`config.mk`:
```
export PLATFORM = asap7
export DESIGN_NAME = alarm_ctrl
export DESIGN_NICKNAME = d
export VERILOG_FILES = /design/src/rtl/alarm_ctrl.sv
export SDC_FILE = /design/constraint.sdc
export NUM_CORES = 1
export LEC_CHECK = 0
export BUFFER_PORTS_ARGS = -buffer_cell BUFx2_ASAP7_75t_R
export CAP_MARGIN = 20
export CORE_UTILIZATION = 50
export CORNER = TC
export DETAILED_ROUTE_END_ITERATION = 10
export GPL_TIMING_DRIVEN = 0
export PLACE_DENSITY = 0.75
export SLEW_MARGIN = 30
export SYNTH_ARGS = -nofsm -noshare
export SYNTH_HDL_FRONTEND = slang
export SYNTH_SLANG_ARGS = --single-unit
```
`constraint.sdc`:
```
# times in ps, capacitances in fF
create_clock -name alarm_clk -period 1165 [get_ports alarm_clk]
set_input_delay 0 -clock alarm_clk [delete_from_list [all_inputs] [get_ports alarm_clk]]
set_output_delay 0 -clock alarm_clk [all_outputs]
set_load 1 [all_outputs]
```
`src/rtl/alarm_ctrl.sv`:
```
// Alarm controller: BCD alarm register, match edge detect and arm/ring/snooze FSM.
// Optional macro ALARM_BLINK_EN makes alarm_ring toggle once per second while ringing.
module alarm_ctrl #(
  parameter int SNOOZE_MIN = 5,
  parameter int RING_SEC   = 60
) (
  input  logic        alarm_clk,
  input  logic        alarm_rst_n,
  input  logic [15:0] alarm_time_in,
  input  logic        alarm_sec_tick,
  input  logic        alarm_set_en,
  input  logic [1:0]  alarm_set_sel,
  input  logic [3:0]  alarm_set_val,
  input  logic        alarm_set_wr,
  input  logic        alarm_arm,
  input  logic        alarm_snooze,
  input  logic        alarm_stop,
  output logic        alarm_ring,
  output logic [15:0] alarm_time_out,
  output logic [1:0]  alarm_state
);

  typedef enum logic [1:0] {
    ST_IDLE    = 2'd0,
    ST_ARMED   = 2'd1,
    ST_RINGING = 2'd2,
    ST_SNOOZE  = 2'd3
  } state_t;

  localparam logic [10:0] SNOOZE_ADD = 11'(SNOOZE_MIN);
  localparam logic [8:0]  RING_LIM   = 9'(RING_SEC);

  state_t      r_state;
  logic        r_ring;
  logic [15:0] r_time;
  logic [15:0] r_snooze;
  logic [7:0]  r_cnt;
  logic        r_match_a_q;
  logic        r_match_s_q;

  logic        w_match_a;
  logic        w_match_s;
  logic        w_trig_a;
  logic        w_trig_s;
  logic        w_wr_ok;
  logic [15:0] w_time_wr;
  logic        w_ring_last;
  logic [10:0] w_min_now;
  logic [10:0] w_min_sum;
  logic [10:0] w_min_wrap;
  logic [4:0]  w_hr;
  logic [5:0]  w_mn;
  logic [15:0] w_snz_bcd;

  assign w_match_a   = (alarm_time_in == r_time);
  assign w_match_s   = (alarm_time_in == r_snooze);
  assign w_trig_a    = w_match_a & ~r_match_a_q;
  assign w_trig_s    = w_match_s & ~r_match_s_q;
  assign w_ring_last = (({1'b0, r_cnt} + 9'd1) == RING_LIM);

  // Digit write validation; the 2x hour limit depends on the other hour digit.
  always_comb begin
    w_wr_ok   = 1'b0;
    w_time_wr = r_time;
    case (alarm_set_sel)
      2'd0: begin
        w_wr_ok         = (alarm_set_val <= 4'd9);
        w_time_wr[3:0]  = alarm_set_val;
      end
      2'd1: begin
        w_wr_ok         = (alarm_set_val <= 4'd5);
        w_time_wr[7:4]  = alarm_set_val;
      end
      2'd2: begin
        w_wr_ok         = (alarm_set_val <= 4'd9) &&
                          !((r_time[15:12] == 4'd2) && (alarm_set_val > 4'd3));
        w_time_wr[11:8] = alarm_set_val;
      end
      default: begin
        w_wr_ok          = (alarm_set_val <= 4'd2) &&
                           !((alarm_set_val == 4'd2) && (r_time[11:8] > 4'd3));
        w_time_wr[15:12] = alarm_set_val;
      end
    endcase
    w_wr_ok = w_wr_ok && alarm_set_en && alarm_set_wr;
  end

  // Snooze target: current time in minutes plus SNOOZE_MIN, wrapped at 24:00.
  always_comb begin
    w_min_now  = 11'(alarm_time_in[15:12]) * 11'd600 + 11'(alarm_time_in[11:8]) * 11'd60 +
                 11'(alarm_time_in[7:4]) * 11'd10 + 11'(alarm_time_in[3:0]);
    w_min_sum  = w_min_now + SNOOZE_ADD;
    w_min_wrap = (w_min_sum >= 11'd1440) ? (w_min_sum - 11'd1440) : w_min_sum;
    w_hr       = 5'(w_min_wrap / 11'd60);
    w_mn       = 6'(w_min_wrap % 11'd60);
    w_snz_bcd  = {4'(w_hr / 5'd10), 4'(w_hr % 5'd10), 4'(w_mn / 6'd10), 4'(w_mn % 6'd10)};
  end

  always_ff @(posedge alarm_clk or negedge alarm_rst_n) begin
    if (!alarm_rst_n) begin
      r_state     <= ST_IDLE;
      r_ring      <= 1'b0;
      r_time      <= 16'h0000;
      r_snooze    <= 16'h0000;
      r_cnt       <= 8'd0;
      r_match_a_q <= 1'b0;
      r_match_s_q <= 1'b0;
    end else begin
      r_match_a_q <= w_match_a;
      r_match_s_q <= w_match_s;
      if (w_wr_ok)
        r_time <= w_time_wr;

      if (r_state == ST_IDLE) begin
        if (alarm_arm && !alarm_set_en)
          r_state <= ST_ARMED;
      end else if (alarm_set_en || !alarm_arm) begin
        r_state <= ST_IDLE;
        r_ring  <= 1'b0;
      end else begin
        case (r_state)
          ST_ARMED: begin
            if (w_trig_a) begin
              r_state <= ST_RINGING;
              r_ring  <= 1'b1;
              r_cnt   <= 8'd0;
            end
          end
          ST_RINGING: begin
            if (alarm_stop) begin
              r_state <= ST_ARMED;
              r_ring  <= 1'b0;
            end else if (alarm_snooze) begin
              r_state  <= ST_SNOOZE;
              r_ring   <= 1'b0;
              r_snooze <= w_snz_bcd;
            end else if (alarm_sec_tick) begin
              if (w_ring_last) begin
                r_state <= ST_ARMED;
                r_ring  <= 1'b0;
              end else begin
                r_cnt <= r_cnt + 8'd1;
`ifdef ALARM_BLINK_EN
                r_ring <= ~r_ring;
`endif
              end
            end
          end
          default: begin
            if (alarm_stop) begin
              r_state <= ST_ARMED;
            end else if (w_trig_s) begin
              r_state <= ST_RINGING;
              r_ring  <= 1'b1;
              r_cnt   <= 8'd0;
            end
          end
        endcase
      end
    end
  end

  assign alarm_ring     = r_ring;
  assign alarm_time_out = r_time;
  assign alarm_state    = r_state;

endmodule

```
==> out/metrics.yaml, run 1 <==
status: "completed"
routabilityCongestion: 0.571
route.detailed.drc: 0
port_buffers: 44
m3_length_um: 737
drtPass1Iterations: 4
syn_area_per_cell_um2: 0.125
synthesis.area_um2: 72.4
num_vias: 5538
clock-skew-final_ps: 3.36
grt_usage_pct: 8.70
grt_pass1_wl_mm: 2.30
place_ws_ps: 145
ys.flop_type: "DFFASRHQNx1"
cts-root-buf: "BUFx4"
worst_slew_pin_slew_ps: 195
worstSkewPairLatency_ps: 58
viasPerCell: 7.04
postRouteAntennaNets: 0
cts_tree: "done"
slew_headroom_pct: 39.1
timing.final.ws_setup_ps: 203
layout_common_cells: "BUFx2, INVx1, AO21x1"
path_class: "primary input to flop"
pin_count: 49
rows: 44
critPathLaunchType: "primary input"
wl_m2_um: 500
cts.sinks: 42
yosys_register_bits: 42
hold_path_class: "primary input to async pin"
die_w_um: 14.0
grt_max_degree: 43
cap_violations: 0
r2r-start: "r_snooze[1]$_DFFE_PN0P_"
clk_pin_slew_ps: 26
cts_max_level: 2
synth_area_leaders: "DFFASRHQNx1, XNOR2x2, XOR2x2"
synthArstFlopShare_pct: 100
fin_setup_tns_ps: 0
fin_crit_sh_pct: 82.5
cts_inserted_buffers: 5
arrival_ps: 1000
grt_pass1_vias: 5191
drive_gt1_share_pct: 40.1
hpwl_mm: 1.13
ys_seq_area_share_pct: 22.0
grt_setup_unrepaired: "false"
worstPathRequired_ps: 1203
finalSetupViolations: 0
synthCells: 578
yosysTopAreaCell: "DFFASRHQNx1"
crit_fanout: 10
grt_overflow_total: 0
crit_path_end_kind: "flop"
initial_core_util_pct: 50.8
max_freq_ghz: 1.04
core_um2: 142
finalMaxSlewViolations: 0
post-route-min-period_ps: 962
syn2layout_area_growth_pct: 14.5
finalHoldViolCount: 0
die_h_um: 14.0
holdWs_ps: 2.58
num-nets-final: 739
ys_types: 46
setup.worst_path.start: "alarm_time_in[12]"
wl_per_cell_um: 1.78
drtIter0Drc: 162
final_common_cell: "BUFx2"
diodes: 0
clockBufferDepth: 2
wirelength_mm: 1.40
r2r_cells: 12
synth_top_area_share_pct: 22.0
cts_setup_buffers: 0
ys_warn_count: 1
die-area_um2: 197
m4_length_um: 131
==> area by class of cell <==
type,instances,area (um2)
tie cells,42,1.84
clock buffers,6,0.714
clock inverters,2,0.190
fillers,770,59.5
inverters,59,2.60
well taps,88,2.57
multi-input cells,453,51.9
plain buffers,23,1.91
flip-flops and latches,42,15.9
repair buffers,72,5.25
==> synth_stat cells, types with 2 or more instances <==
master,number
AO211x2,4
OR5x1,3
FAx1,11
AO32x1,4
AOI221x1,4
OAI21x1,17
NAND2x2,2
XNOR2x2,33
OA211x2,14
AND3x1,25
BUFx6f,3
AO221x1,4
NOR2x1,31
DFFASRHQNx1,42
AO22x1,3
AND4x1,14
OA22x2,3
OR3x1,21
AND2x2,24
OAI22x1,6
OR4x1,14
AOI211x1,3
AOI21x1,15
NOR3x1,6
AO21x2,2
NAND3x1,3
XNOR2x1,3
MAJx2,3
NAND2x1,36
XOR2x2,29
AO21x1,50
BUFx2,19
AND5x1,3
INVx1,58
OR2x2,18
OA21x2,38
==> sequential cells by signal, summed over array words and instances (netlist names) <==
signal,count
alarm_ring,1
alarm_time_out,16
r_cnt,8
r_match_s_q,1
alarm_state,2
r_snooze,13
r_match_a_q,1
==> path summary, 6_finish.rpt <==
check                                                       to  slack [ps]
worst max-delay path                   r_snooze[2]$_DFFE_PN0P_         203
worst min-delay path                alarm_state[0]$_DFFE_PN0P_           3
worst max register to register            r_cnt[4]$_DFFE_PN0P_         707
worst min register to register         r_snooze[0]$_DFFE_PN0P_          60
max in group asynchronous        alarm_time_out[6]$_DFFE_PN0P_        1117
min in group alarm_clk          alarm_time_out[11]$_DFFE_PN0P_           4
==> what timing repair did <==
| action | in CTS | in global routing |
|---|---|---|
| gates resized for setup | 0 | 0 |
| hold buffers | 28 | 0 |
| hold endpoints to repair | 60 | 0 |
| endpoints found under the setup margin | 0 | 0 |
==> layer usage <==
layer / global-route usage, % / up-vias / share of wire, %
M3: 19.2 / 278 / 53
M7: 0 / - / 0
M4: 2.09 / 33 / 9.4
M1: - / 2192 / -
M2: 19.2 / 3035 / 36
M6: 0 / 0 / 0
M5: 1.19 / 0 / 2.1
==> through the flow <==
stage,cell area (um2),cells,utilization (%)
3_5_place_dp,80.0,751,56.2
3_3_place_gp,80.0,751,56.2
6_report,82.9,787,58.2
4_1_cts,82.9,787,58.2
2_1_floorplan,74.2,619,-
5_1_grt,82.9,787,58.2
==> worst max-delay path: stages <==
cell	delay, ps
BUFx2	19
BUFx2	38
INVx1	32
AO21x1	31
NAND2x1	19
FAx1	127
XOR2x2	64
OR3x1	30
OA211x2	41
XNOR2x2	40
AND2x2	30
OR3x1	50
AND5x1	42
OR3x1	34
BUFx6f	23
NAND3x1	19
AOI22x1	29
OR4x1	52
AND2x2	32
OR4x1	46
AND2x4	29
OAI21x1	21
XNOR2x2	48
OR4x1	41
OA211x2	38
AOI221x1	15
==> kinds of logic after synthesis <==
group           share of synthesized area [%]
flops                                    22.0
compound gates                           27.3
xor+xnor                                 14.5
simple gates                             26.4
fa+ha+maj                                3.64
buf+inv                                  6.22
other cells                            0.0604
Power of run 1 is left out: the tool's default activity adds up to more than one toggle a clock period on the data nets, which glitch-free logic cannot reach.
==> run 2, diff against run 1 <==
--- a/config.mk
+++ b/config.mk
@@ -11,7 +11,7 @@
 export CORNER = TC
 export DETAILED_ROUTE_END_ITERATION = 10
 export GPL_TIMING_DRIVEN = 0
-export PLACE_DENSITY = 0.75
+export PLACE_DENSITY = 0.77
 export SLEW_MARGIN = 30
 export SYNTH_ARGS = -nofsm -noshare
 export SYNTH_HDL_FRONTEND = slang
==> constraint.sdc (replaced) <==
# times in ps, capacitances in fF
create_clock -name alarm_clk -period 770 [get_ports alarm_clk]
set_input_delay 0 -clock alarm_clk [delete_from_list [all_inputs] [get_ports alarm_clk]]
set_output_delay 0 -clock alarm_clk [all_outputs]
set_load 1 [all_outputs]
==> run 2 against run 1 <==
Against the previous run:
- critical path type unchanged
- count of clock-buffer cells in the layout grew 1
- largest cell class unchanged
- die area is the same
- via count grew 7.3%
- sequential share of layout area shrank 1.5 points
- non-clock buffer count grew 56
- wire length grew 10%
- first-iteration DRC count shrank 9.9%
- highest routed layer unchanged
- core utilization grew 5.0 points
- the flow now finishes with violations (negative hold slack, negative setup slack)
- flip-flop and latch count is the same
- worst hold slack lost 3.1 ps
- worst setup slack lost 280 ps
==> out/metrics.yaml, run 2 (synthesized netlist as in run 1, its figures left out) <==
postRouteAntennaNets: 0  # unchanged
port_buffers: 44  # unchanged
die_h_um: 14.0  # unchanged
holdWs_ps: -0.491  # -3.07 ps
crit_fanout: 8  # -2
crit_path_end_kind: "flop"
cts_max_level: 2  # unchanged
violations: "negative hold slack, negative setup slack"
diodes: 0  # unchanged
num_vias: 5940  # +7.3%
cts_inserted_buffers: 5  # unchanged
syn2layout_area_growth_pct: 24.4
fin_setup_tns_ps: -404  # -404 ps
finalSetupViolations: 6  # +6
die-area_um2: 197  # unchanged
placed_cells: 751  # unchanged
clock-skew-final_ps: 3.86  # +0.502 ps
critPathLaunchType: "primary input"
status: "finished, violations left"
finalHoldViolCount: 4  # +4
drive_gt1_share_pct: 46.2  # +6.1 points
routabilityCongestion: 0.571  # +0.12%
r2r_slack_ps: 315  # -393 ps
pin_count: 49  # unchanged
r2r_cells: 12  # unchanged
instances_no_fill: 844  # +7.2%
final_common_cell: "BUFx2"
cts_tree: "done"
wirelength_mm: 1.54  # +10%
largest_reg_flops: 16  # unchanged
r2r-start: "r_snooze[1]$_DFFE_PN0P_"
grt_setup_unrepaired: "true"
initial_core_util_pct: 50.8  # unchanged
layout_common_cells: "BUFx2, BUFx3, INVx1"
core_um2: 142  # unchanged
max_freq_ghz: 1.18
num-nets-final: 796  # +7.7%
post-route-min-period_ps: 848
hpwl_mm: 1.16  # +2.5%
route.detailed.drc: 0  # unchanged
grt_pass1_vias: 5564  # +7.2%
arrival_ps: 887  # -113 ps
placed_cell_area_um2: 81.3  # +1.6%
worstReg2RegEnd: "r_cnt[1]$_DFFE_PN0P_"
final_cell_area_um2: 90.1  # +8.6%
grt_overflow_total: 0  # unchanged
slew_headroom_pct: 39.4  # +0.26 points
drtIter0Drc: 146  # -9.9%
fin_crit_sh_pct: 110
worstSkewPairLatency_ps: 58  # about the same
viasPerCell: 7.04  # about the same
die_w_um: 14.0  # unchanged
hold_path_class: "primary input to async pin"
drtPass1Iterations: 6  # +2
grt_pass1_wl_mm: 2.48  # +7.8%
grt_usage_pct: 9.36  # +0.65 points
cap_violations: 0  # unchanged
finalMaxSlewViolations: 0  # unchanged
worstPathRequired_ps: 809  # -394 ps
cts.sinks: 42  # unchanged
clockBufferDepth: 2  # unchanged
grt_max_degree: 43  # unchanged
worst_slew_pin_slew_ps: 194  # -0.826 ps
wl_per_cell_um: 1.82  # +2.6%
timing.final.ws_setup_ps: -77.9  # -281 ps
rows: 44  # unchanged
path_class: "primary input to flop"
cts-root-buf: "BUFx4"
clk_pin_slew_ps: 27  # about the same
run 2: changes by cell type in the layout (fill, tap and decap cells not counted), moves of 3 or more:
| cell | previous run | this run |
|---|---|---|
| AND2x4 | 1 | 4 |
| BUFx6f | 3 | 8 |
| BUFx12f | 0 | 4 |
| AND2x2 | 24 | 21 |
| BUFx3 | 1 | 60 |
| AND3x1 | 25 | 22 |
| BUFx2 | 91 | 79 |
run 2: layer usage:
layer / track usage [%] / routed length, um
M7: 0 / 0
M6: 0 / 0
M5: 1.34 / 35
M4: 1.52 / 118
M3: 21.4 / 846
M2: 20.5 / 538
run 2: through the flow:
step	hold WS, ps	util [%]	setup WS (ps)
CTS	0.513	61.0	-76.4
detailed placement	33.4	57.1	-229
global placement	32.3	57.1	-217
global route	0.302	63.2	-102
finish	-0.491	63.2	-77.9
floorplan	-21.2	-	-132
run 2: worst max-delay path by stage:
stage                            startpoint                 endpoint
after detailed placement  alarm_time_in[12]  r_snooze[2]$_DFFE_PN0P_
after floorplan           alarm_time_in[13]  r_snooze[2]$_DFFE_PN0P_
after global placement    alarm_time_in[12]  r_snooze[2]$_DFFE_PN0P_
after CTS                  alarm_time_in[8]  r_snooze[2]$_DFFE_PN0P_
after global routing       alarm_time_in[8]  r_snooze[1]$_DFFE_PN0P_
final                      alarm_time_in[8]  r_snooze[2]$_DFFE_PN0P_
run 2: cell type report:
cell class                      count  area, um2
Buffer                             23       2.74
Clock buffer                        7      0.787
Clock inverter                      1      0.102
Fill cell                         687       52.3
Inverter                           59       2.64
Multi-Input combinational cell    454       53.0
Sequential cell                    42       15.9
Tap cell                           88       2.57
Tie cell                           42       1.84
Timing Repair Buffer              128       10.5
run 2: critical path, cell delays in order:
cell and delay [ps]:
BUFx12f 12, XNOR2x2 36, FAx1 72, FAx1 65, INVx1 19, FAx1 27
OR2x2 32, AO21x1 21, OA211x2 38, OA22x2 34, XNOR2x2 32, OR3x2 49
AND5x2 31, OR3x1 32, BUFx6f 23, OA21x2 21, OAI22x1 26, OAI21x1 28
AO32x1 38, OR4x1 42, XNOR2x1 31, OAI21x1 27, XNOR2x2 49, OR4x1 41
OA211x2 38, AOI221x1 15
run 2: what timing repair did:
| item | in CTS | in global routing |
|---|---|---|
| gates cloned | 1 | 0 |
| hold buffers | 22 | 1 |
| hold endpoints to repair | 60 | 1 |
| endpoints found under the setup margin | 11 | 8 |
| pin swaps | 39 | 40 |
| resized for setup | 8 | 9 |
| setup buffers | 32 | 29 |
Power of run 2 is left out for the same reason.
==> run 3, diff against run 2 <==
--- a/config.mk
+++ b/config.mk
@@ -7,11 +7,13 @@
 export LEC_CHECK = 0
 export BUFFER_PORTS_ARGS = -buffer_cell BUFx2_ASAP7_75t_R
 export CAP_MARGIN = 20
-export CORE_UTILIZATION = 50
+export CELL_PAD_IN_SITES_DETAIL_PLACEMENT = 2
+export CELL_PAD_IN_SITES_GLOBAL_PLACEMENT = 2
+export CORE_UTILIZATION = 36
 export CORNER = TC
 export DETAILED_ROUTE_END_ITERATION = 10
 export GPL_TIMING_DRIVEN = 0
-export PLACE_DENSITY = 0.77
+export PLACE_DENSITY = 0.88
 export SLEW_MARGIN = 30
 export SYNTH_ARGS = -nofsm -noshare
 export SYNTH_HDL_FRONTEND = slang
==> run 3 against run 2 <==
Against the previous run:
- the run ends with negative setup slack unresolved
- non-clock buffer count fell by 8
- fmax fell by 3.4%
- global-route usage fell by 0.34 points
- worst hold slack improved by 1.9 ps
- design area fell by 0.63%
- count of clock-buffer cells in the layout fell by 1
- clock skew rose by 1.3 ps
- critical path type unchanged
- largest cell class unchanged
==> out/metrics.yaml, run 3 (synthesized netlist as in run 1, its figures left out) <==
layout_common_cells: "BUFx2, INVx1, BUFx3"
cp_slowest_cell: "FAx1"
arrival_ps: 916  # +29 ps
grt_setup_unrepaired: "true"
hold_path_class: "primary input to async pin"
final_common_cell: "BUFx2"
finalHoldViolCount: 0  # -4
die_h_um: 16.2  # +15%
port_buffers: 44  # unchanged
wirelength_mm: 2.06  # +34%
pin_count: 49  # unchanged
violations: "negative setup slack"
place_ws_ps: -247  # -18.9 ps
finalSetupViolations: 7  # +1
die-area_um2: 262  # +33%
fin_setup_tns_ps: -556  # -152 ps
syn2layout_area_growth_pct: 23.6
routabilityCongestion: 0.555  # -2.8%
clock-skew-final_ps: 5.14  # +1.27 ps
grt_usage_pct: 9.01  # -0.34 points
diodes: 0  # unchanged
drive_gt1_share_pct: 45.6  # -0.58 points
setup.worst_path.start: "alarm_time_in[8]"
grt_max_degree: 43  # unchanged
num-nets-final: 788  # -1.0%
core_um2: 199  # +39%
timing.final.ws_setup_ps: -108  # -29.6 ps
grt_pass1_vias: 6016  # +8.1%
cts_max_level: 2  # unchanged
crit_path_end_kind: "flop"
initial_core_util_pct: 36.5  # -14 points
worstReg2RegEnd: "r_cnt[0]$_DFFE_PN0P_"
cts.sinks: 42  # unchanged
crit_path_max_incr_delay_ps: 78  # +6 ps
status: "finished, violations left"
worstPathRequired_ps: 808  # about the same
grt_overflow_total: 0  # unchanged
grt_pass1_wl_mm: 3.11  # +26%
die_w_um: 16.2  # +15%
path_class: "primary input to flop"
cts_tree: "done"
crit_fanout: 7  # -1
largest_reg_flops: 16  # unchanged
r2r-start: "r_snooze[1]$_DFFE_PN0P_"
slew_headroom_pct: 37.1  # -2.3 points
cpMostUsedCell: "XNOR2x2"
drtIter0Drc: 85  # -42%
clockBufferDepth: 2  # unchanged
fin_crit_sh_pct: 114  # +3.8 points
finalMaxSlewViolations: 0  # unchanged
post-route-min-period_ps: 878  # +29.6 ps
r2r_slack_ps: 305  # -10 ps
critPathLaunchType: "primary input"
worstSetupEndpoint: "r_snooze[2]$_DFFE_PN0P_"
viasPerCell: 7.18  # +2.0%
r2r_cells: 12  # unchanged
clk_pin_slew_ps: 25  # -2 ps
wl_per_cell_um: 2.41  # +32%
postRouteAntennaNets: 0  # unchanged
route.detailed.drc: 0  # unchanged
cap_violations: 0  # unchanged
rows: 52  # +18%
max_freq_ghz: 1.14  # -3.4%
drtPass1Iterations: 4  # -2
cts-root-buf: "BUFx4"
cts_inserted_buffers: 5  # unchanged
worstSkewPairLatency_ps: 59  # +2 ps
hpwl_mm: 1.38  # +20%
num_vias: 6116  # +3.0%
worst_slew_pin_slew_ps: 201  # +7.40 ps
==> run 3: metal layers <==
metal | up-vias | wire length, um | global-route usage, %
M1 | 2287 | - | -
M2 | 3516 | 750 | 19.1
M3 | 275 | 1160 | 21.5
M4 | 38 | 120 | 1.43
M5 | 0 | 30 | 0.931
M6 | 0 | 0 | 0
M7 | - | 0 | 0
==> run 3: worst max-delay path: cells and delay by family <==
kind / cells / cell delay [ps]
XOR/XNOR: 6 / 233
AO/OA/AOI/OAI: 8 / 228
buffers and inverters: 4 / 75
AND/OR/NAND/NOR: 4 / 159
adder cells (fa/ha/maj): 4 / 215
==> run 3: final cells by class <==
type / instances / area, um2
clock buffers: 6 / 0.583
inverters: 59 / 2.68
well taps: 104 / 3.03
flip-flops and latches: 42 / 15.9
plain buffers: 23 / 2.74
fillers: 1252 / 109
multi-input cells: 454 / 52.9
repair buffers: 120 / 9.70
tie cells: 42 / 1.84
clock inverters: 2 / 0.160
==> run 3: per-stage QoR <==
stage | area, um2 | hold slack (ps) | util [%] | std cells
floorplan | 75.5 | -21.2 | - | 619
global placement | 81.8 | 32.0 | 41.2 | 767
detailed placement | 81.8 | 33.3 | 41.2 | 767
CTS | 87.6 | 0.914 | 44.1 | 834
global route | 89.5 | 2.01 | 45.1 | 852
finish | 89.5 | 1.38 | 45.1 | 852
==> run 3: worst min-delay path by stage <==
stage / startpoint / end
final: alarm_rst_n / alarm_state[1]$_DFFE_PN0P_
after global routing: alarm_stop / alarm_ring$_DFFE_PN0P_
after CTS: alarm_time_in[3] / r_match_s_q$_DFF_PN0_
after detailed placement: alarm_set_val[3] / alarm_time_out[3]$_DFFE_PN0P_
after global placement: alarm_set_val[3] / alarm_time_out[3]$_DFFE_PN0P_
after floorplan: alarm_rst_n / alarm_ring$_DFFE_PN0P_
==> run 3: timing repair <==
| item | in CTS | in global routing |
|---|---|---|
| endpoints found under the hold margin | 60 | 0 |
| setup buffers | 34 | 19 |
| gates resized for setup | 8 | 7 |
| setup endpoints to repair | 11 | 9 |
| pin swaps | 47 | 36 |
| hold buffers | 24 | 0 |
| gates cloned | 1 | 0 |
Power of run 3 is left out for the same reason.
